Note: the PDK is modified. The flow below ran on ASAP7 with modified .lib files, in which the cells' delays, pin capacitances and power were randomly rescaled. The results are therefore not those of the original ASAP7. The other PDK files (.lef, .gds, wire RC) are unchanged.

===== config.mk =====
export PLATFORM = asap7
export DESIGN_NAME = easyaxi_rd_mux
export DESIGN_NICKNAME = d
export VERILOG_FILES = /design/src/rtl/easyaxi_rd_mux.sv
export SDC_FILE = /design/constraint.sdc
export NUM_CORES = 1
export LEC_CHECK = 0
export BUFFER_PORTS_ARGS = -buffer_cell BUFx4_ASAP7_75t_R
export CAP_MARGIN = 20
export CORE_MARGIN = 1
export CORE_UTILIZATION = 42
export CORNER = TC
export CTS_BUF_LIST = BUFx2_ASAP7_75t_R BUFx4_ASAP7_75t_R BUFx8_ASAP7_75t_R
export CTS_CLUSTER_SIZE = 40
export DETAILED_ROUTE_END_ITERATION = 12
export GPL_TIMING_DRIVEN = 0
export PLACE_DENSITY = 0.83
export SKIP_LAST_GASP = 1
export SLEW_MARGIN = 20
export SYNTH_ARGS = -nofsm -noshare
export SYNTH_HDL_FRONTEND = slang
export SYNTH_SLANG_ARGS = --single-unit
export TC_NLDM_LIB_FILES = /design/modified/asap7sc7p5t_AO_RVT_TT_nldm_211120.lib /design/modified/asap7sc7p5t_INVBUF_RVT_TT_nldm_220122.lib /design/modified/asap7sc7p5t_OA_RVT_TT_nldm_211120.lib /design/modified/asap7sc7p5t_SIMPLE_RVT_TT_nldm_211120.lib /design/modified/asap7sc7p5t_SEQ_RVT_TT_nldm_220123.lib

===== constraint.sdc =====
# times in ps, capacitances in fF
create_clock -name clk -period 685 [get_ports clk]
set_clock_uncertainty 15 [all_clocks]
set_input_delay 137 -clock clk [delete_from_list [all_inputs] [get_ports clk]]
set_output_delay 137 -clock clk [all_outputs]
set_load 5 [all_outputs]

===== src/rtl/easyaxi_rd_mux.sv =====
// rtl/easyaxi_rd_mux.sv - N-to-1 AXI read-channel interconnect with round-robin AR arbitration and ID-based R routing
module easyaxi_rd_mux #(
    parameter int MST_NUM   = 4,
    parameter int ID_W      = 4,
    parameter int ADDR_W    = 32,
    parameter int DATA_W    = 64,
    parameter int LEN_W     = 8,
    parameter int OST_DEPTH = 16
) (
    input  logic                                clk,
    input  logic                                rst,
    input  logic [MST_NUM-1:0]                  mst_arvalid,
    output logic [MST_NUM-1:0]                  mst_arready,
    input  logic [MST_NUM*ID_W-1:0]             mst_arid,
    input  logic [MST_NUM*ADDR_W-1:0]           mst_araddr,
    input  logic [MST_NUM*LEN_W-1:0]            mst_arlen,
    input  logic [MST_NUM*3-1:0]                mst_arsize,
    input  logic [MST_NUM*2-1:0]                mst_arburst,
    output logic                                slv_arvalid,
    input  logic                                slv_arready,
    output logic [$clog2(MST_NUM)+ID_W-1:0]     slv_arid,
    output logic [ADDR_W-1:0]                   slv_araddr,
    output logic [LEN_W-1:0]                    slv_arlen,
    output logic [2:0]                          slv_arsize,
    output logic [1:0]                          slv_arburst,
    input  logic                                slv_rvalid,
    input  logic                                slv_rlast,
    output logic                                slv_rready,
    input  logic [$clog2(MST_NUM)+ID_W-1:0]     slv_rid,
    input  logic [DATA_W-1:0]                   slv_rdata,
    input  logic [1:0]                          slv_rresp,
    output logic [MST_NUM-1:0]                  mst_rvalid,
    output logic [MST_NUM-1:0]                  mst_rlast,
    input  logic [MST_NUM-1:0]                  mst_rready,
    output logic [ID_W-1:0]                     mst_rid,
    output logic [DATA_W-1:0]                   mst_rdata,
    output logic [1:0]                          mst_rresp,
    output logic                                rd_idle,
    output logic                                err
);

    localparam int IDX_W = $clog2(MST_NUM);
    localparam int SID_W = IDX_W + ID_W;
    localparam int CNT_W = $clog2(OST_DEPTH + 1);
    localparam logic [CNT_W-1:0] CNT_MAX = CNT_W'(OST_DEPTH);

    logic                 slv_arvalid_q;
    logic [SID_W-1:0]     slv_arid_q;
    logic [ADDR_W-1:0]    slv_araddr_q;
    logic [LEN_W-1:0]     slv_arlen_q;
    logic [2:0]           slv_arsize_q;
    logic [1:0]           slv_arburst_q;
    logic [IDX_W-1:0]     rr_ptr_q;
    logic [CNT_W-1:0]     ost_cnt_q [MST_NUM];
    logic                 err_q;

    logic [MST_NUM-1:0]   eligible;
    logic [MST_NUM-1:0]   grant;
    logic [IDX_W-1:0]     grant_idx;
    logic                 grant_any;
    logic                 slot_free;
    logic                 ar_hs;
    logic [IDX_W-1:0]     r_idx;
    logic [MST_NUM-1:0]   r_sel;
    logic                 r_routable;
    logic                 r_last_hs;
    logic [MST_NUM-1:0]   cnt_inc;
    logic [MST_NUM-1:0]   cnt_dec;

    always_comb begin
        for (int i = 0; i < MST_NUM; i++) begin
            eligible[i] = mst_arvalid[i] && (ost_cnt_q[i] < CNT_MAX);
        end
    end

    // Search starts at rr_ptr_q and wraps; the first eligible master wins.
    always_comb begin : rr_arb
        int j;
        j         = 0;
        grant_idx = '0;
        grant_any = 1'b0;
        for (int k = 0; k < MST_NUM; k++) begin
            j = (int'(rr_ptr_q) + k) % MST_NUM;
            if (!grant_any && eligible[j[IDX_W-1:0]]) begin
                grant_any = 1'b1;
                grant_idx = j[IDX_W-1:0];
            end
        end
        grant = MST_NUM'(grant_any) << grant_idx;
    end

    assign slot_free   = !slv_arvalid_q || slv_arready;
    assign ar_hs       = grant_any && slot_free && !rst;
    assign mst_arready = grant & {MST_NUM{slot_free && !rst}};

    assign r_idx = slv_rid[SID_W-1:ID_W];

    always_comb begin
        for (int i = 0; i < MST_NUM; i++) begin
            r_sel[i] = (r_idx == IDX_W'(i));
        end
    end

    // An index with no master behind it is drained so the slave never stalls on it.
    assign r_routable = |r_sel;
    assign slv_rready = r_routable ? |(r_sel & mst_rready) : 1'b1;
    assign mst_rvalid = slv_rvalid ? r_sel : '0;
    assign mst_rlast  = slv_rlast ? r_sel : '0;
    assign mst_rid    = slv_rid[ID_W-1:0];
    assign mst_rdata  = slv_rdata;
    assign mst_rresp  = slv_rresp;
    assign r_last_hs  = slv_rvalid && slv_rready && slv_rlast;

    assign cnt_inc = ar_hs ? grant : '0;
    assign cnt_dec = r_last_hs ? r_sel : '0;

    always_ff @(posedge clk) begin
        if (rst) begin
            slv_arvalid_q <= 1'b0;
            slv_arid_q    <= '0;
            slv_araddr_q  <= '0;
            slv_arlen_q   <= '0;
            slv_arsize_q  <= '0;
            slv_arburst_q <= '0;
            rr_ptr_q      <= '0;
            err_q         <= 1'b0;
            for (int i = 0; i < MST_NUM; i++) begin
                ost_cnt_q[i] <= '0;
            end
        end else begin
            if (ar_hs) begin
                slv_arvalid_q <= 1'b1;
                slv_arid_q    <= {grant_idx, mst_arid[grant_idx*ID_W +: ID_W]};
                slv_araddr_q  <= mst_araddr[grant_idx*ADDR_W +: ADDR_W];
                slv_arlen_q   <= mst_arlen[grant_idx*LEN_W +: LEN_W];
                slv_arsize_q  <= mst_arsize[grant_idx*3 +: 3];
                slv_arburst_q <= mst_arburst[grant_idx*2 +: 2];
                rr_ptr_q      <= (int'(grant_idx) == MST_NUM - 1) ? '0 : grant_idx + 1'b1;
            end else if (slv_arready) begin
                slv_arvalid_q <= 1'b0;
            end

            for (int i = 0; i < MST_NUM; i++) begin
                if (cnt_inc[i] && !cnt_dec[i]) begin
                    ost_cnt_q[i] <= ost_cnt_q[i] + 1'b1;
                end else if (cnt_dec[i] && !cnt_inc[i]) begin
                    if (ost_cnt_q[i] == '0) begin
                        err_q <= 1'b1;
                    end else begin
                        ost_cnt_q[i] <= ost_cnt_q[i] - 1'b1;
                    end
                end
            end

            if (slv_rvalid && !r_routable) begin
                err_q <= 1'b1;
            end
        end
    end

    always_comb begin
        rd_idle = !slv_arvalid_q;
        for (int i = 0; i < MST_NUM; i++) begin
            if (ost_cnt_q[i] != '0) begin
                rd_idle = 1'b0;
            end
        end
    end

    assign slv_arvalid = slv_arvalid_q;
    assign slv_arid    = slv_arid_q;
    assign slv_araddr  = slv_araddr_q;
    assign slv_arlen   = slv_arlen_q;
    assign slv_arsize  = slv_arsize_q;
    assign slv_arburst = slv_arburst_q;
    assign err         = err_q;

endmodule


===== asap7_excerpts/config.mk =====
# From asap7/config.mk (excerpt)
# The design's config.mk overrides what is set with ?=.
export DONT_USE_CELLS          = *x1p*_ASAP7* *xp*_ASAP7*
export DONT_USE_CELLS          += SDF* ICG*
export IO_PLACER_H             ?= M4
export IO_PLACER_V             ?= M5
export MIN_ROUTING_LAYER       ?= M2
export MIN_CLK_ROUTING_LAYER   ?= M4
export MAX_ROUTING_LAYER       ?= M7

===== asap7_excerpts/tech.lef =====
# From asap7/lef/asap7_tech_1x_201209.lef (excerpt)
LAYER M2
  TYPE ROUTING ;
  DIRECTION HORIZONTAL ;
  WIDTH 0.018 ;
  PITCH 0.045 0.036 ;
END M2
LAYER M3
  TYPE ROUTING ;
  DIRECTION VERTICAL ;
  PITCH 0.036 ;
  WIDTH 0.018 ;
END M3
LAYER M4
  TYPE ROUTING ;
  DIRECTION HORIZONTAL ;
  PITCH 0.048 ;
  WIDTH 0.024 ;
END M4
LAYER M5
  TYPE ROUTING ;
  DIRECTION VERTICAL ;
  PITCH 0.048 ;
  WIDTH 0.024 ;
END M5
LAYER M6
  TYPE ROUTING ;
  DIRECTION HORIZONTAL ;
  PITCH 0.064 ;
  WIDTH 0.032 ;
END M6
LAYER M7
  TYPE ROUTING ;
  DIRECTION VERTICAL ;
  PITCH 0.064 ;
  WIDTH 0.032 ;
  TYPE ROUTING ;
  DIRECTION VERTICAL ;
END M7
# From asap7/lef/asap7sc7p5t_28_R_1x_220121a.lef (excerpt)
SITE asap7sc7p5t
  CLASS CORE ;
  SIZE 0.054 BY 0.270 ;
END asap7sc7p5t

===== asap7_excerpts/setRC.tcl =====
# From asap7/setRC.tcl (excerpt)
# kohm/um and fF/um, for estimates until the routed wires are extracted.
set_layer_rc -layer M2 -resistance 4.62311E-02 -capacitance 1.84542E-01
set_layer_rc -layer M3 -resistance 3.63251E-02 -capacitance 1.53955E-01
set_layer_rc -layer M4 -resistance 2.03083E-02 -capacitance 1.89434E-01
set_layer_rc -layer M5 -resistance 1.93005E-02 -capacitance 1.71593E-01
set_layer_rc -layer M6 -resistance 1.18619E-02 -capacitance 1.76146E-01
set_layer_rc -layer M7 -resistance 1.25311E-02 -capacitance 1.47030E-01
set_wire_rc -signal -resistance 3.23151E-02 -capacitance 1.73323E-01
set_wire_rc -clock -resistance 5.13971E-02 -capacitance 1.44549E-01

===== asap7_excerpts/modified/cells.lib =====
/* modified .lib (not the original values) */
/* Excerpt of the modified library that the flow read. Cells: for some kinds of gate, the type with
   the most instances after synthesis of run 1. Some cells of the worst setup path after layout of
   run 1 are included. Some of that path's arcs have their delay table, with only the index points
   near the path's slews and loads. Of an arc's conditions, only those that set its delay on the
   path are kept. Further tables are examples, with their first few index points only. Units and
   nominal conditions, the same in each file, are given once. Other cells, attributes and tables are
   omitted. */
/* /design/modified/asap7sc7p5t_AO_RVT_TT_nldm_211120.lib (modified) */
library (asap7sc7p5t_AO_RVT_TT_nldm_211120) {
  delay_model : table_lookup;
  capacitive_load_unit (1,ff);
  leakage_power_unit : "1pW";
  time_unit : "1ps";
  voltage_unit : "1V";
  input_threshold_pct_fall : 50;
  input_threshold_pct_rise : 50;
  nom_voltage : 0.7;
  output_threshold_pct_fall : 50;
  output_threshold_pct_rise : 50;
  slew_lower_threshold_pct_fall : 10;
  slew_lower_threshold_pct_rise : 10;
  slew_upper_threshold_pct_fall : 90;
  slew_upper_threshold_pct_rise : 90;
  lu_table_template (delay_template_7x7_x1) {
    variable_1 : input_net_transition;
    variable_2 : total_output_net_capacitance;
  }
  cell (AO21x1_ASAP7_75t_R) {
    area : 0.08748;
    leakage_power () {
      value : 132.253;
    }
    pin (Y) {
      direction : output;
      function : "(A1 * A2) + (B)";
    }
    pin (A1) {
      direction : input;
      capacitance : 0.600507;
    }
    pin (A2) {
      direction : input;
      capacitance : 0.615622;
    }
    pin (B) {
      direction : input;
      capacitance : 0.616396;
    }
  }
  cell (AO21x2_ASAP7_75t_R) {
    area : 0.10206;
    pin (Y) {
      direction : output;
      function : "(A1 * A2) + (B)";
      timing () {
        related_pin : "A1";
        timing_sense : positive_unate;
        timing_type : combinational;
        cell_rise (delay_template_7x7_x1) {
          index_1 ("20, 40, 80");
          index_2 ("1.44, 2.88");
          values ( \
            "26.97, 31.114", \
            "31.3263, 35.5793", \
            "37.8268, 42.1799" \
          );
        }
      }
    }
    pin (A1) {
      direction : input;
      capacitance : 0.600846;
    }
    pin (A2) {
      direction : input;
      capacitance : 0.617544;
    }
    pin (B) {
      direction : input;
      capacitance : 0.618242;
    }
  }
}
/* /design/modified/asap7sc7p5t_INVBUF_RVT_TT_nldm_220122.lib (modified) */
library (asap7sc7p5t_INVBUF_RVT_TT_nldm_211120) {
  lu_table_template (delay_template_7x7_x1) {
    variable_1 : input_net_transition;
    variable_2 : total_output_net_capacitance;
  }
  power_lut_template (power_template_7x7_x1) {
    variable_1 : input_transition_time;
    variable_2 : total_output_net_capacitance;
  }
  cell (BUFx2_ASAP7_75t_R) {
    area : 0.0729;
    leakage_power () {
      value : 143.247;
    }
    pin (Y) {
      direction : output;
      function : "A";
      internal_power () {
        related_pin : "A";
        rise_power (power_template_7x7_x1) {
          index_1 ("5, 10, 20");
          index_2 ("1.44, 2.88");
          values ( \
            "0.330207, 0.345998", \
            "0.323281, 0.337761", \
            "0.308866, 0.318109" \
          );
        }
      }
    }
    pin (A) {
      direction : input;
      capacitance : 0.667849;
    }
  }
  cell (BUFx6f_ASAP7_75t_R) {
    area : 0.1458;
    pin (Y) {
      direction : output;
      function : "A";
      timing () {
        related_pin : "A";
        timing_sense : positive_unate;
        timing_type : combinational;
        cell_rise (delay_template_7x7_x1) {
          index_1 ("10, 20, 40");
          index_2 ("5.76, 11.52");
          values ( \
            "26.9361, 33.0258", \
            "31.649, 37.7135", \
            "38.8827, 45.0138" \
          );
        }
      }
    }
    pin (A) {
      direction : input;
      capacitance : 1.50359;
    }
  }
  cell (INVx1_ASAP7_75t_R) {
    area : 0.04374;
    leakage_power () {
      value : 49.1124;
    }
    pin (Y) {
      direction : output;
      function : "!A";
      timing () {
        related_pin : "A";
        timing_sense : negative_unate;
        timing_type : combinational;
        cell_rise (delay_template_7x7_x1) {
          index_1 ("40, 80");
          index_2 ("0.72, 1.44");
          values ( \
            "26.6728, 35.1876", \
            "35.8425, 47.8096" \
          );
        }
      }
    }
    pin (A) {
      direction : input;
      capacitance : 0.588932;
    }
  }
}
/* /design/modified/asap7sc7p5t_OA_RVT_TT_nldm_211120.lib (modified) */
library (asap7sc7p5t_OA_RVT_TT_nldm_211120) {
  lu_table_template (delay_template_7x7_x1) {
    variable_1 : input_net_transition;
    variable_2 : total_output_net_capacitance;
  }
  cell (OA21x2_ASAP7_75t_R) {
    area : 0.10206;
    leakage_power () {
      value : 197.382;
    }
    pin (Y) {
      direction : output;
      function : "(A1 * B) + (A2 * B)";
    }
    pin (A1) {
      direction : input;
      capacitance : 0.477028;
    }
    pin (A2) {
      direction : input;
      capacitance : 0.503006;
    }
    pin (B) {
      direction : input;
      capacitance : 0.492482;
    }
  }
  cell (OA222x2_ASAP7_75t_R) {
    area : 0.17496;
    pin (Y) {
      direction : output;
      function : "(A1 * B1 * C1) + (A1 * B1 * C2) + (A1 * B2 * C1) + (A1 * B2 * C2) + (A2 * B1 * C1) + (A2 * B1 * C2) + (A2 * B2 * C1) + (A2 * B2 * C2)";
      timing () {
        related_pin : "B2";
        timing_sense : positive_unate;
        timing_type : combinational;
        when : "(!A1 * A2 * !B1 * !C1 * C2)";
        cell_rise (delay_template_7x7_x1) {
          index_1 ("10, 20, 40");
          index_2 ("1.44, 2.88, 5.76");
          values ( \
            "46.4941, 52.3709, 61.9949", \
            "49.7706, 55.6655, 65.2711", \
            "56.071, 61.9302, 71.5094" \
          );
        }
      }
    }
    pin (A1) {
      direction : input;
      capacitance : 0.506601;
    }
    pin (A2) {
      direction : input;
      capacitance : 0.46907;
    }
    pin (B1) {
      direction : input;
      capacitance : 0.468353;
    }
    pin (B2) {
      direction : input;
      capacitance : 0.429064;
    }
    pin (C1) {
      direction : input;
      capacitance : 0.471695;
    }
    pin (C2) {
      direction : input;
      capacitance : 0.443061;
    }
  }
}
/* /design/modified/asap7sc7p5t_SIMPLE_RVT_TT_nldm_211120.lib (modified) */
library (asap7sc7p5t_SIMPLE_RVT_TT_nldm_211120) {
  lu_table_template (delay_template_7x7_x1) {
    variable_1 : input_net_transition;
    variable_2 : total_output_net_capacitance;
  }
  power_lut_template (power_template_7x7_x1) {
    variable_1 : input_transition_time;
    variable_2 : total_output_net_capacitance;
  }
  cell (AND2x4_ASAP7_75t_R) {
    area : 0.1458;
    pin (Y) {
      direction : output;
      function : "(A * B)";
      timing () {
        related_pin : "B";
        timing_sense : positive_unate;
        timing_type : combinational;
        cell_rise (delay_template_7x7_x1) {
          index_1 ("10, 20, 40, 80");
          index_2 ("5.76, 11.52, 23.04");
          values ( \
            "33.7379, 42.6575, 59.3394", \
            "38.2664, 47.1846, 63.8813", \
            "45.345, 54.4062, 71.1548", \
            "54.6298, 63.5706, 80.4896" \
          );
        }
      }
    }
    pin (A) {
      direction : input;
      capacitance : 1.17624;
    }
    pin (B) {
      direction : input;
      capacitance : 1.13438;
    }
  }
  cell (AND3x1_ASAP7_75t_R) {
    area : 0.08748;
    leakage_power () {
      value : 194.467;
    }
    pin (Y) {
      direction : output;
      function : "(A * B * C)";
      internal_power () {
        related_pin : "C";
        rise_power (power_template_7x7_x1) {
          index_1 ("5, 10, 20");
          index_2 ("0.72, 1.44");
          values ( \
            "0.151917, 0.158544", \
            "0.146921, 0.153244", \
            "0.139556, 0.145293" \
          );
        }
      }
    }
    pin (A) {
      direction : input;
      capacitance : 0.678218;
    }
    pin (B) {
      direction : input;
      capacitance : 0.635967;
    }
    pin (C) {
      direction : input;
      capacitance : 0.635133;
    }
  }
  cell (FAx1_ASAP7_75t_R) {
    area : 0.20412;
    leakage_power () {
      value : 282.211;
    }
    pin (CON) {
      direction : output;
      function : "(!A * !B) + (!A * !CI) + (!B * !CI)";
      timing () {
        related_pin : "CI";
        timing_sense : negative_unate;
        timing_type : combinational;
        when : "(!A * B)";
        cell_rise (delay_template_7x7_x1) {
          index_1 ("20, 40");
          index_2 ("0.72, 1.44, 2.88");
          values ( \
            "26.092, 32.7506, 45.6494", \
            "33.3155, 40.2098, 53.1147" \
          );
        }
      }
    }
    pin (SN) {
      direction : output;
      function : "(A * B * !CI) + (A * !B * CI) + (!A * B * CI) + (!A * !B * !CI)";
    }
    pin (A) {
      direction : input;
      capacitance : 1.75388;
    }
    pin (B) {
      direction : input;
      capacitance : 1.91684;
    }
    pin (CI) {
      direction : input;
      capacitance : 1.43468;
    }
  }
  cell (NAND2x1_ASAP7_75t_R) {
    area : 0.08748;
    leakage_power () {
      value : 88.4984;
    }
    pin (Y) {
      direction : output;
      function : "(!A) + (!B)";
      timing () {
        related_pin : "A";
        timing_sense : negative_unate;
        timing_type : combinational;
        cell_rise (delay_template_7x7_x1) {
          index_1 ("5, 10");
          index_2 ("0.72, 1.44");
          values ( \
            "10.9997, 14.1418", \
            "12.818, 16.0632" \
          );
        }
      }
    }
    pin (A) {
      direction : input;
      capacitance : 1.29714;
    }
    pin (B) {
      direction : input;
      capacitance : 1.29733;
    }
  }
  cell (NOR2x1_ASAP7_75t_R) {
    area : 0.08748;
    leakage_power () {
      value : 134.583;
    }
    pin (Y) {
      direction : output;
      function : "(!A * !B)";
      timing () {
        related_pin : "A";
        timing_sense : negative_unate;
        timing_type : combinational;
        cell_rise (delay_template_7x7_x1) {
          index_1 ("5, 10, 20");
          index_2 ("0.72, 1.44, 2.88");
          values ( \
            "10.8255, 14.098, 20.545", \
            "12.5793, 15.8777, 22.3581", \
            "15.3639, 19.0341, 25.5493" \
          );
        }
      }
    }
    pin (A) {
      direction : input;
      capacitance : 0.991346;
    }
    pin (B) {
      direction : input;
      capacitance : 1.00701;
    }
  }
  cell (OR2x2_ASAP7_75t_R) {
    area : 0.08748;
    pin (Y) {
      direction : output;
      function : "(A) + (B)";
      timing () {
        related_pin : "B";
        timing_sense : positive_unate;
        timing_type : combinational;
        cell_rise (delay_template_7x7_x1) {
          index_1 ("20, 40, 80");
          index_2 ("1.44, 2.88");
          values ( \
            "39.2142, 44.9694", \
            "48.7468, 54.6249", \
            "61.7941, 67.8971" \
          );
        }
      }
    }
    pin (A) {
      direction : input;
      capacitance : 0.50165;
    }
    pin (B) {
      direction : input;
      capacitance : 0.515556;
    }
  }
  cell (OR3x1_ASAP7_75t_R) {
    area : 0.08748;
    leakage_power () {
      value : 122.495;
    }
    pin (Y) {
      direction : output;
      function : "(A) + (B) + (C)";
    }
    pin (A) {
      direction : input;
      capacitance : 0.585594;
    }
    pin (B) {
      direction : input;
      capacitance : 0.547531;
    }
    pin (C) {
      direction : input;
      capacitance : 0.547815;
    }
  }
  cell (XNOR2x2_ASAP7_75t_R) {
    area : 0.16038;
    leakage_power () {
      value : 331.152;
    }
    pin (Y) {
      direction : output;
      function : "(A * B) + (!A * !B)";
      timing () {
        related_pin : "A";
        timing_sense : positive_unate;
        timing_type : combinational;
        when : "B";
        cell_rise (delay_template_7x7_x1) {
          index_1 ("5, 10");
          index_2 ("1.44, 2.88, 5.76");
          values ( \
            "30.388, 35.5164, 44.3235", \
            "31.9902, 37.1179, 45.9268" \
          );
        }
      }
    }
    pin (A) {
      direction : input;
      capacitance : 0.972655;
    }
    pin (B) {
      direction : input;
      capacitance : 0.940348;
    }
  }
}
/* /design/modified/asap7sc7p5t_SEQ_RVT_TT_nldm_220123.lib (modified) */
library (asap7sc7p5t_SEQ_RVT_TT_nldm_220123) {
  lu_table_template (delay_template_7x7) {
    variable_1 : input_net_transition;
    variable_2 : total_output_net_capacitance;
  }
  power_lut_template (passive_power_template_7x1) {
    variable_1 : input_transition_time;
  }
  cell (DFFHQNx1_ASAP7_75t_R) {
    area : 0.2916;
    leakage_power () {
      value : 404.337;
    }
    pin (QN) {
      direction : output;
      function : "IQN";
    }
    pin (CLK) {
      direction : input;
      capacitance : 0.545946;
      internal_power () {
        when : "(!D * !QN)";
        fall_power (passive_power_template_7x1) {
          index_1 ("5, 10, 20");
          values ( \
            "0.677128, 0.673078, 0.666117" \
          );
        }
      }
    }
    pin (D) {
      direction : input;
      capacitance : 0.642645;
    }
    ff (IQN,IQNN) {
      clocked_on : "CLK";
      next_state : "!D";
    }
  }
  cell (DFFHQNx2_ASAP7_75t_R) {
    area : 0.30618;
    pin (QN) {
      direction : output;
      function : "IQN";
      timing () {
        related_pin : "CLK";
        timing_sense : non_unate;
        timing_type : rising_edge;
        cell_fall (delay_template_7x7) {
          index_1 ("20, 40");
          index_2 ("5.76, 11.52");
          values ( \
            "90.6106, 106.674", \
            "97.2359, 113.303" \
          );
        }
      }
    }
    pin (CLK) {
      direction : input;
      capacitance : 0.546088;
    }
    pin (D) {
      direction : input;
      capacitance : 0.642883;
    }
    ff (IQN,IQNN) {
      clocked_on : "CLK";
      next_state : "!D";
    }
  }
}

# results with the modified .lib
**After elaboration in Yosys (flattened, before gate mapping)**

Memory sizes are Yosys's and may differ from the RTL's.
Cells that the tools add are included.

- Output and inout port bits: 137
- Memories: 1
- Flip-flop bits (word level): 55
- Logic and storage cells: 181
- Bits in writable memories: 20

- $lt $le $gt $ge: 8
- Add/subtract/negate cells: 12
- Bitwise operators: 10
- Shifts and indexed selects: 6
- Reductions and logical operators: 48
- Multiply operators: 1
- Equal/unequal tests: 4
- Multiplexer cells: 83

Memories:

| name | depth | bits a word | rd ports | clocked after memory_dff | wr ports | RTL line | text |
|---|---|---|---|---|---|---|---|
| ost_cnt_q | 4 | 5 | 4 | 0 | 4 | 54 | `logic [CNT_W-1:0] ost_cnt_q [MST_NUM];` |

Operator list:

| kind | number |
|---|---|
| $shiftx 128x8->32 | 1 |
| $mux 1 | 62 |
| $mux 5 | 8 |
| $shiftx 32x6->8 | 1 |
| $logic_and 1x1->1 | 21 |
| $add 5x1->5 const B | 4 |
| $logic_not 5->1 | 4 |
| $lt 5x5->1 const B | 4 |
| $reduce_bool 5->1 | 4 |
| $sub 5x1->5 const B | 4 |
| $mux 4 | 4 |
| $shiftx 16x5->4 | 1 |
| $logic_not 1->1 | 14 |
| $lt 2x3->1 const B | 4 |
| $shiftx 12x5->3 | 1 |
| $mux 2 | 5 |
| $and 4x4->4 | 2 |
| $bmux 1 s2 | 4 |
| $or 1x1->1 | 8 |
| $reduce_or 4->1 | 2 |
| $shiftx 8x4->2 | 1 |
| $add 2x1->2 const B | 2 |
| $add 2x2->2 const B | 2 |
| $eq 2x1->1 const B | 2 |
| 6 further kinds | 7 |

**Longest topological paths before layout**

Gate-level depths: netlist of run 1.

- Depth in word-level cells: 31
- Depth in mapped cells: 14
- Mapped depth without buffers: 13

**Worst setup path before layout of run 1**

OpenSTA, ideal clock, no wires.

- Kind: input to register
- From: input mst_arvalid[1]
- To: memory ost_cnt_q[1][3] (netlist name)
- Data arrival time: 694.5 ps
- Path buffers: 1
- Setup slack: -34.5 ps
- Stages: 13
- Cell sequence: AND2x2 -> AO221x2 -> AO21x1 -> BUFx6f -> AND2x4 -> AO21x1 -> INVx2 -> FAx1 -> INVx1 -> FAx1 -> OR4x1 -> AND4x1 -> OR4x1

RTL lines:

| item | RTL line | text |
|---|---|---|
| from (decl) | 12 | `input logic [MST_NUM-1:0] mst_arvalid,` |
| to (decl) | 54 |  |

**The excerpt's cells in the synthesized netlist of run 1**

Instances and area:

| cell | number | area of all instances (µm²) |
|---|---|---|
| BUFx2 | 142 | 10.352 |
| AND3x1 | 111 | 9.710 |
| AO21x1 | 109 | 9.535 |
| INVx1 | 82 | 3.587 |
| DFFHQNx1 | 75 | 21.870 |
| OA21x2 | 31 | 3.164 |
| NOR2x1 | 27 | 2.362 |
| OR3x1 | 19 | 1.662 |
| NAND2x1 | 18 | 1.575 |
| FAx1 | 6 | 1.225 |
| OR2x2 | 6 | 0.525 |
| AND2x4 | 2 | 0.292 |
| BUFx6f | 2 | 0.292 |
| OA222x2 | 1 | 0.175 |
| XNOR2x2 | 1 | 0.160 |
| AO21x2 | 1 | 0.102 |
| other types (24) | 185 | 22.861 |
| total | 818 | 89.448 |

**Worst setup path after layout of run 1, arc by arc**

Extracted parasitics: loads include the wires, and delays are computed at the effective capacitance, not at the whole load.

- Kind: register to register
- Launch clock arrival: 101.5 ps

Arc by arc:

| cell | timing arc | edges | input wire delay (ps) | input slew (ps) | load capacitance (fF) | cell delay (ps) |
|---|---|---|---|---|---|---|
| DFFHQNx2 | CLK->QN | rise->fall | 0.0 | 38.8 | 6.53 | 98.5 |
| INVx1 | A->Y | fall->rise | 1.3 | 52.2 | 0.59 | 27.8 |
| AO221x2 | A1->Y | rise->rise | 0.0 | 30.6 | 3.83 | 52.2 |
| AO21x1 | A2->Y | rise->rise | 0.2 | 29.5 | 1.53 | 30.5 |
| BUFx6f | A->Y | rise->rise | 0.1 | 21.1 | 10.68 | 36.3 |
| AND2x4 | B->Y | rise->rise | 1.6 | 30.8 | 6.00 | 42.0 |
| AO21x2 | A1->Y | rise->rise | 1.2 | 29.9 | 1.77 | 30.0 |
| BUFx6f | A->Y | rise->rise | 0.2 | 17.0 | 8.85 | 32.9 |
| INVx6 | A->Y | rise->fall | 1.3 | 26.2 | 5.52 | 20.1 |
| FAx1 | CI->CON | fall->rise | 0.5 | 21.9 | 2.60 | 43.8 |
| INVx2 | A->Y | rise->fall | 0.3 | 74.8 | 2.07 | 31.6 |
| FAx1 | CI->CON | fall->rise | 0.2 | 37.7 | 2.64 | 50.1 |
| OR2x2 | B->Y | rise->rise | 0.1 | 75.6 | 0.48 | 56.3 |
| OA222x2 | B2->Y | rise->rise | 0.0 | 16.2 | 0.75 | 45.7 |
| AND3x1 | A->Y | rise->rise | 0.1 | 17.4 | 0.70 | 35.8 |

- Data arrival time: 742.2 ps
- Data required time: 753.4 ps
- Setup slack: 11.2 ps

# results with the modified .lib
==> impl_metrics.tcl, run 1 <==
set metrics [dict create \
    die-area_um2 275 \
    synth_cells 818 \
    cap_viol_max_count 0 \
    power.leakage_nw 161 \
    stdcell_count 1296 \
    finalHoldViolations 0 \
    gp_congestion 0.583 \
    grt.total_usage_pct 13.4 \
    avgSynthCellArea_um2 0.109 \
    routed_wl_um 3140 \
    worstPathMaxFanout 10 \
    grt_max_degree 13 \
    dr.pass1.iters 4 \
    period_minus_slack_ps 674 \
    hpwlAfterDp_um 2570 \
    critical_path_buf_inv_count 5 \
    cp-end-kind "register" \
    die_w_um 16.6 \
    via_per_inst 7.28 \
    regArea_um2 21.9 \
    wl_m2_um 1040 \
    path_delay_family "compound AO/OA/AOI/OAI gates" \
    status "complete, no violations" \
    cts_made_buffers 9 \
    final_net_count 1473 \
    initial_core_util_pct 43.0 \
    core_um2 208 \
    drive_gt1_share_pct 55.0 \
    worst_pin_slew_ps 130 \
    wl_m3_um 1340 \
    cts_sinks 75 \
    post-route-util_pct 62.9 \
    dp_cells 1270 \
    ant_nets 0 \
    cts.htree.levels 3 \
    max_stage_delay_ps 98 \
    yosysSeqAreaShare_pct 24.4 \
    nFillCells 1135 \
    row_count 53 \
    cp.required_ps 753 \
    portBuffers 346 \
    whs_ps 51.3 \
    cts-root-buf "BUFx4" \
    wl_m4_um 525 \
    cp_slowest_cell "DFFHQNx2" \
    clkTransAtPathRegs_ps 39 \
    ys_ff_latch 75 \
    power_density_nw_per_um2 6140 \
    timing.slew.headroom_pct 59.5 \
    finalMaxSlewViolations 0 \
    ys.flop_type "DFFHQNx1" \
    synth_warnings 1 \
    synthArstFlopShare_pct 0 \
    multi_input_area_um2 53.1 \
    tritoncts "done" \
    ir_drop_v 0.00167 \
    grt_first_pass_wirelength_um 4690 \
    max_freq_ghz 1.48 \
    crit_chain "INVx1 -> AO221x2 -> AO21x1 -> BUFx6f -> AND2x4 -> AO21x2 -> BUFx6f -> INVx6 -> FAx1 -> INVx2 -> FAx1 -> OR2x2 -> OA222x2 -> AND3x1" \
    hold_class "reg -> reg" \
    finalCritPeriodShare_pct 98.4 \
    io_pins 418 \
    grt_pass1_vias 8889 \
    avgRoutedWirePerCell_um 2.42 \
    start_kind "register" \
    cts_hold_buf 0 \
    setup_violations 0 \
    clock_latency_ps 102 \
    vias 9430 \
    synth_fp_nets 1105 \
    arrival_ps 742 \
    drcViolationCount 0 \
    cts_buffer_depth 2 \
    fin_setup_tns_ps 0 \
    diodes 0 \
    globalRouteOverflowTotal 0 \
    die_h_um 16.6 \
    place_area_um2 128 \
    drt_iter0_markers 219 \
    fin_area_um2 131 \
    rsz0062_at_grt "true" \
    synthesis.area_um2 89.4 \
    crit_type "reg -> reg" \
    ys_types 40 \
    area_growth_pct 46.1 \
]
[power breakdown]
group / internal [W] / switching [W]
Combinational: 0.000306 / 0.000170
Clock: 0.0000595 / 0.0000540
Sequential: 0.000196 / 0.0000159
[routing by layer]
layer	vias up	track usage (%)	share of wire, %
M7	-	0	0
M6	0	0	0
M5	4	6.55	7.6
M4	241	7.44	17
M3	973	24.1	43
M2	4653	28.2	33
M1	3559	-	-
[flip-flops by register name, summed over array words and instances, names as in the netlist]
| signal | flops |
|---|---|
| slv_araddr | 32 |
| ost_cnt_q | 20 |
| slv_arlen | 8 |
| slv_arid | 6 |
| slv_arsize | 3 |
| rr_ptr_q | 2 |
| slv_arburst | 2 |
| err | 1 |
| slv_arvalid | 1 |
[placed cells by master, fill, tap and decap left out, types with 5 or more instances in the layout]
| cell type | netlist | final |
|---|---|---|
| AO222x2 | 13 | 13 |
| AO221x1 | 26 | 26 |
| BUFx2 | 142 | 140 |
| FAx1 | 6 | 6 |
| INVx1 | 82 | 80 |
| DFFHQNx1 | 75 | 70 |
| AOI21x1 | 8 | 8 |
| AND5x1 | 7 | 7 |
| OR5x1 | 6 | 6 |
| AO21x1 | 109 | 108 |
| OR2x2 | 6 | 6 |
| AND4x1 | 24 | 24 |
| NAND2x1 | 18 | 18 |
| OA21x2 | 31 | 31 |
| BUFx4 | 0 | 355 |
| OA211x2 | 26 | 26 |
| AND3x1 | 111 | 111 |
| BUFx3 | 0 | 12 |
| OR3x1 | 19 | 19 |
| DFFHQNx2 | 0 | 5 |
| AND2x2 | 37 | 36 |
| OR4x1 | 6 | 6 |
| NOR2x1 | 27 | 27 |
[stage by stage]
step	total power, W	setup WS [ps]
2_1_floorplan	0.000530	-1.67
3_5_place_dp	0.000689	-89.6
4_1_cts	0.000800	4.40
5_1_grt	0.000821	-4.88
3_3_place_gp	0.000687	-84.4
6_report	0.000802	11.2
[cells in the mapped netlist, drive strengths merged (7+ instances only)]
library cell / instances / area [um2]
AND5: 7 / 0.816
AND2: 39 / 3.53
AND4: 24 / 2.45
AND3: 111 / 9.71
INV: 86 / 3.88
AOI21: 8 / 0.933
OA211: 26 / 3.03
NAND2: 19 / 1.72
DFFHQN: 75 / 21.9
AO222: 13 / 2.27
OA21: 31 / 3.16
AO21: 110 / 9.64
AO221: 27 / 3.95
OR3: 19 / 1.66
BUF: 144 / 10.6
NOR2: 27 / 2.36
[worst register-to-register path, stage delays in order (launching register included)]
cell and delay (ps):
DFFHQNx2 98, INVx1 29, AO221x2 52, AO21x1 31, BUFx6f 36, AND2x4 44
AO21x2 31, BUFx6f 33, INVx6 21, FAx1 44, INVx2 32, FAx1 50
OR2x2 56, OA222x2 46, AND3x1 36
[logic make-up after synthesis]
| family | synth area share, % |
|---|---|
| fa+ha+maj | 1.37 |
| xor+xnor | 0.359 |
| flops | 24.4 |
| buf+inv | 16.2 |
| simple gates | 27.8 |
| compound gates | 29.8 |
[path summary, 6_finish.rpt]
kind	startpoint	endpoint	slack [ps]	cells after the start
max	rr_ptr_q[0]	ost_cnt_q[0][3]	11	14
min	slv_arid[4]	slv_arid[4]	51	1
max reg2reg	rr_ptr_q[0]	ost_cnt_q[0][3]	11	14
min reg2reg	slv_arid[4]	slv_arid[4]	51	1
[layout make-up]
type,count,area share [%]
Timing Repair Buffer,357,27.8
Buffer,144,8.21
Tap cell,106,2.37
Clock buffer,10,0.837
Clock inverter,5,0.324
Sequential cell,75,16.8
Inverter,86,3.04
Multi-Input combinational cell,513,40.7
[timing repair]
action                                  4_1_cts  5_1_grt
pin swaps                                     3        2
resized for setup                            11        1
endpoints found under the setup margin        5        4
setup buffers                                 5        6
Power figures use the tool's default switching activity.
==> run 2, diff against run 1 <==
- ABC_AREA: not set -> 1
- CORE_UTILIZATION: 42 -> 43
- SLEW_MARGIN: 20 -> not set
# results with the modified .lib
==> impl_metrics.tcl, run 2 <==
set metrics [dict create \
    status "finished with violations" \
    violations "setup timing" \
    grt.total_usage_pct 12.9 \
    clkTransAtPathRegs_ps 39 \
    clock_latency_ps 103 \
    vias 9237 \
    avgSynthCellArea_um2 0.107 \
    rsz0062_at_grt "true" \
    die_w_um 17.0 \
    synth_common_cells "AO21x1 (128), BUFx2 (114), INVx1 (97)" \
    synthArstFlopShare_pct 0 \
    cts-root-buf "BUFx4" \
    timing.slew.headroom_pct 56.7 \
    row_count 55 \
    cp-end-kind "primary output" \
    largest_register_ffs 32 \
    finalMaxSlewViolations 0 \
    synth_cells 906 \
    cp.required_ps 533 \
    finalCritPeriodShare_pct 101 \
    hold_class "reg -> reg" \
    cts_hold_buf 0 \
    area_growth_pct 45.1 \
    ys.flop_type "DFFHQNx1" \
    ir_drop_v 0.00411 \
    worst_pin_slew_ps 139 \
    initial_core_util_pct 43.7 \
    layout_common_cells "BUFx4 (350), AO21x1 (128), BUFx2 (108)" \
    grt_first_pass_wirelength_um 4650 \
    tritoncts "done" \
    ant_nets 0 \
    portBuffers 345 \
    grt_max_degree 14 \
    fin_setup_tns_ps -8.47 \
    cts_made_buffers 9 \
    yosysSeqAreaShare_pct 22.5 \
    drive_gt1_share_pct 52.8 \
    routed_wl_um 3130 \
    post-route-util_pct 63.3 \
    synthesis.area_um2 97.4 \
    yosysTopAreaCellShare_pct 22.5 \
    core_um2 223 \
    diodes 0 \
    cts.htree.levels 3 \
    via_per_inst 6.57 \
    die_h_um 17.0 \
    dr.pass1.iters 3 \
    synth_warnings 1 \
    start_kind "register" \
    avgRoutedWirePerCell_um 2.23 \
    finalHoldViolations 0 \
    synth_fp_nets 1193 \
    ys_top_cells_by_area "DFFHQNx1 (22%), AO21x1 (12%), BUFx2 (8.5%), AND2x2 (7.2%), AOI21x1 (6.8%)" \
    ys_ff_latch 75 \
    final_common_cell "BUFx4" \
    setup_violations 3 \
    power.leakage_nw 169 \
    yosys.area.top_type "DFFHQNx1" \
    ys_types 36 \
    final_net_count 1579 \
    die-area_um2 291 \
    drt_iter0_markers 170 \
    period_minus_slack_ps 692 \
    globalRouteOverflowTotal 0 \
    yosysMostFrequentCell "AO21x1" \
    max_freq_ghz 1.45 \
    cts_sinks 75 \
    arrival_ps 540 \
    drcViolationCount 0 \
    worstPathMaxFanout 7 \
    layout_setup_ws_ps -6.86 \
    cts_buffer_depth 2 \
    crit_type "reg -> out" \
    power_density_nw_per_um2 13900 \
    hpwlAfterDp_um 2650 \
    gp_congestion 0.592 \
    grt_pass1_vias 9364 \
    io_pins 418 \
    cap_viol_max_count 0 \
]
run 2: kinds of logic (layout without fill, tap and decap cells):
kind of cell / after synthesis / in the layout / share of synthesized area, %
buf+inv: 231 / 622 / 14.7
flops: 75 / 75 / 22.5
simple gates: 288 / 288 / 28.0
xor+xnor: 6 / 6 / 0.988
compound gates: 300 / 300 / 32.6
fa+ha+maj: 6 / 6 / 1.26
run 2: routing by layer:
metal	part of all wire [%]	track usage (%)	vias up	wire, um
M3	44	24.6	765	1390
M7	0	0	-	0
M6	0	0	0	0
M5	9.2	6.27	0	288
M4	16	8.45	270	499
M1	-	-	3657	-
M2	30	24.3	4545	953
run 2: power by group:
group | internal, W | leakage (nW) | switching [W]
Sequential | 0.000255 | 29.6 | 0.0000181
Clock | 0.0000528 | 1.84 | 0.0000584
Combinational | 0.000934 | 138 | 0.000652
run 2: final cells by class:
| cell class | instances | area (um2) |
|---|---|---|
| Fill cell | 1276 | 81.7 |
| Tap cell | 110 | 3.21 |
| Sequential cell | 75 | 21.9 |
| Clock inverter | 7 | 0.627 |
| Timing Repair Buffer | 375 | 38.0 |
| Buffer | 124 | 9.77 |
| Clock buffer | 9 | 0.919 |
| Multi-Input combinational cell | 600 | 61.6 |
| Inverter | 107 | 5.19 |
run 2: final timing paths:
| kind | from | endpoint | slack (ps) | depth (start not counted) |
|---|---|---|---|---|
| setup reg to reg | rr_ptr_q[0] | ost_cnt_q[1][3] | 2 | 18 |
| hold / removal | ost_cnt_q[1][0] | ost_cnt_q[1][0] | 50 | 1 |
| setup / recovery | rr_ptr_q[0] | mst_arready[3] | -7 | 9 |
| hold reg to reg | ost_cnt_q[1][0] | ost_cnt_q[1][0] | 50 | 1 |
run 2: per-stage QoR:
stage | power [W] | hold WS [ps] | area [um2] | instances | setup WS (ps)
after floorplan | 0.00143 | 49.0 | 97.5 | 906 | 0.00766
after global placement | 0.00175 | 50.5 | 136 | 1361 | -90.1
after detailed placement | 0.00176 | 51.6 | 136 | 1361 | -97.7
after CTS | 0.00195 | 50.5 | 140 | 1397 | -10.7
after global routing | 0.00202 | 52.0 | 141 | 1407 | -22.0
final | 0.00197 | 50.3 | 141 | 1407 | -6.86
run 2: worst max-delay path: stages, from the launching register on:
cell and delay [ps]:
DFFHQNx1 72, BUFx6f 44, XOR2x2 62, OAI21x1 37, NAND2x2 39, NOR3x1 29, AOI21x1 42, BUFx3 47
NOR2x2 24, BUFx6f 38
run 2: repair_timing:
item,in CTS,in global routing
setup buffers,20,10
setup endpoints to repair,13,24
pin swaps,18,22
gates resized for setup,19,15
==> run 3, diff against run 2 <==
- PLACE_DENSITY: 0.83 -> 0.8
# results with the modified .lib
==> impl_metrics.tcl, run 3 (synthesized netlist as in run 2, its figures left out) <==
set metrics [dict create \
    vias 9215 \
    layout_setup_ws_ps -8.15 \
    reg2regPathDepth 17 \
    final_common_cell "BUFx4" \
    largest_register_ffs 32 \
    finalHoldViolations 0 \
    grt_max_degree 14 \
    multi_input_area_um2 61.5 \
    cts_sinks 75 \
    worstPathMaxFanout 6 \
    die_w_um 17.0 \
    cp.required_ps 751 \
    power.leakage_nw 170 \
    min_from "ost_cnt_q[1][1]" \
    cap_viol_max_count 0 \
    wl_m4_um 480 \
    finalPower_w 0.00197 \
    period_minus_slack_ps 693 \
    cts_hold_buf 0 \
    wl_m3_um 1310 \
    ir_drop_v 0.00450 \
    finalCritPeriodShare_pct 101 \
    tritoncts "done" \
    finalMaxSlewViolations 0 \
    rsz0062_at_grt "true" \
    final_net_count 1579 \
    post-route-util_pct 63.4 \
    start_kind "register" \
    grt.total_usage_pct 12.5 \
    arrival_ps 760 \
    routed_wl_um 3040 \
    cp-end-kind "register" \
    crit_type "reg -> reg" \
    hpwlAfterDp_um 2560 \
    cts_made_buffers 9 \
    r2r-start "rr_ptr_q[1]" \
    grt_pass1_vias 9119 \
    cts-root-buf "BUFx4" \
    layout_common_cells "BUFx4 (350), AO21x1 (128), BUFx2 (108)" \
    area_growth_pct 45.2 \
    ant_nets 0 \
    grt_first_pass_wirelength_um 4510 \
    fin_setup_tns_ps -12.8 \
    diodes 0 \
    row_count 55 \
    via_per_inst 6.55 \
    place_area_um2 136 \
    setup_violations 4 \
    initial_core_util_pct 43.7 \
    post-place-ws_ps -95.6 \
    nFillCells 1259 \
    drt_iter0_markers 127 \
    worst_pin_slew_ps 144 \
    io_pins 418 \
    status "finished with violations" \
    regArea_um2 21.9 \
    globalRouteOverflowTotal 0 \
    violations "setup timing" \
    reg2reg_setup_slack_ps -8 \
    drive_gt1_share_pct 52.8 \
    whs_path_depth 1 \
    timing.slew.headroom_pct 54.9 \
    cts.htree.levels 3 \
    max_freq_ghz 1.44 \
    r2r-end "ost_cnt_q[1][3]" \
    die-area_um2 291 \
    hold_path_end "ost_cnt_q[1][1]" \
    portBuffers 345 \
    wl_m2_um 967 \
    cts_buffer_depth 2 \
    clkTransAtPathRegs_ps 41 \
    power_density_nw_per_um2 13900 \
    clock_latency_ps 103 \
    core_um2 223 \
    drcViolationCount 0 \
    die_h_um 17.0 \
    dr.pass1.iters 4 \
    avgRoutedWirePerCell_um 2.16 \
    fin_area_um2 141 \
    gp_congestion 0.605 \
    hold_class "reg -> reg" \
]
-- run 3: cell types whose count changed in the layout (fill, tap and decap cells not counted), sizes merged --
| cell | previous run | this run |
|---|---|---|
| BUF | 508 | 509 |
| INV | 114 | 113 |
-- run 3: area by class of cell --
class	instances	share of cell area (%)
tap	110	2.27
multi-input combinational	600	43.5
inverter	107	3.66
clock inverter	6	0.402
timing repair buffer	377	27.1
clock buffer	10	0.773
buffer	122	6.78
sequential	75	15.5
-- run 3: what timing repair did --
item,4_1_cts,5_1_grt
gates resized for setup,24,10
setup endpoints to repair,13,9
setup buffers,15,17
pin swaps,17,21
-- run 3: critical path, stage by stage (launching register included) --
cell,delay (ps)
DFFHQNx1,67
BUFx5,47
XOR2x2,59
OAI21x1,35
NAND2x2,34
NOR3x1,29
AOI21x1,45
BUFx3,45
AOI21x1,21
NAND2x2,28
INVx5,19
FAx1,38
INVx2,35
FAx1,39
XNOR2x2,64
NOR2x1,19
AOI21x1,17
OAI21x1,13
-- run 3: metal layers --
metal  vias up  GRT usage, %  part of all wire, %
M1        3657             -                    -
M4         277          8.59                   16
M7           -             0                    0
M2        4541          23.9                   32
M5           2          5.97                  9.1
M3         738          23.3                   43
M6           0             0                    0
-- run 3: where the power goes --
group	leakage (nW)	internal (W)	switching, W
Sequential	29.8	0.000255	0.0000183
Combinational	138	0.000935	0.000643
Clock	2.04	0.0000614	0.0000576
Total	170	0.00125	0.000719
-- run 3: per-stage QoR --
| stage | instances | hold WS [ps] |
|---|---|---|
| after global placement | 1361 | 50.7 |
| after CTS | 1391 | 50.4 |
| after global routing | 1407 | 53.7 |
| after detailed placement | 1361 | 51.4 |
| final | 1407 | 50.7 |
| after floorplan | 906 | 49.0 |
-- run 3: how the worst max path moves through the flow --
stage	startpoint	end	slack (ps)	cells after the start
floorplan	mst_arvalid[0]	ost_cnt_q[2][3]	0.008	18
global placement	mst_arvalid[0]	ost_cnt_q[1][3]	-91	20
detailed placement	mst_arvalid[0]	ost_cnt_q[1][3]	-96	20
CTS	ost_cnt_q[2][4]	ost_cnt_q[1][3]	-11	18
global route	rr_ptr_q[0]	ost_cnt_q[1][3]	-30	19
finish	rr_ptr_q[1]	ost_cnt_q[1][3]	-8	17
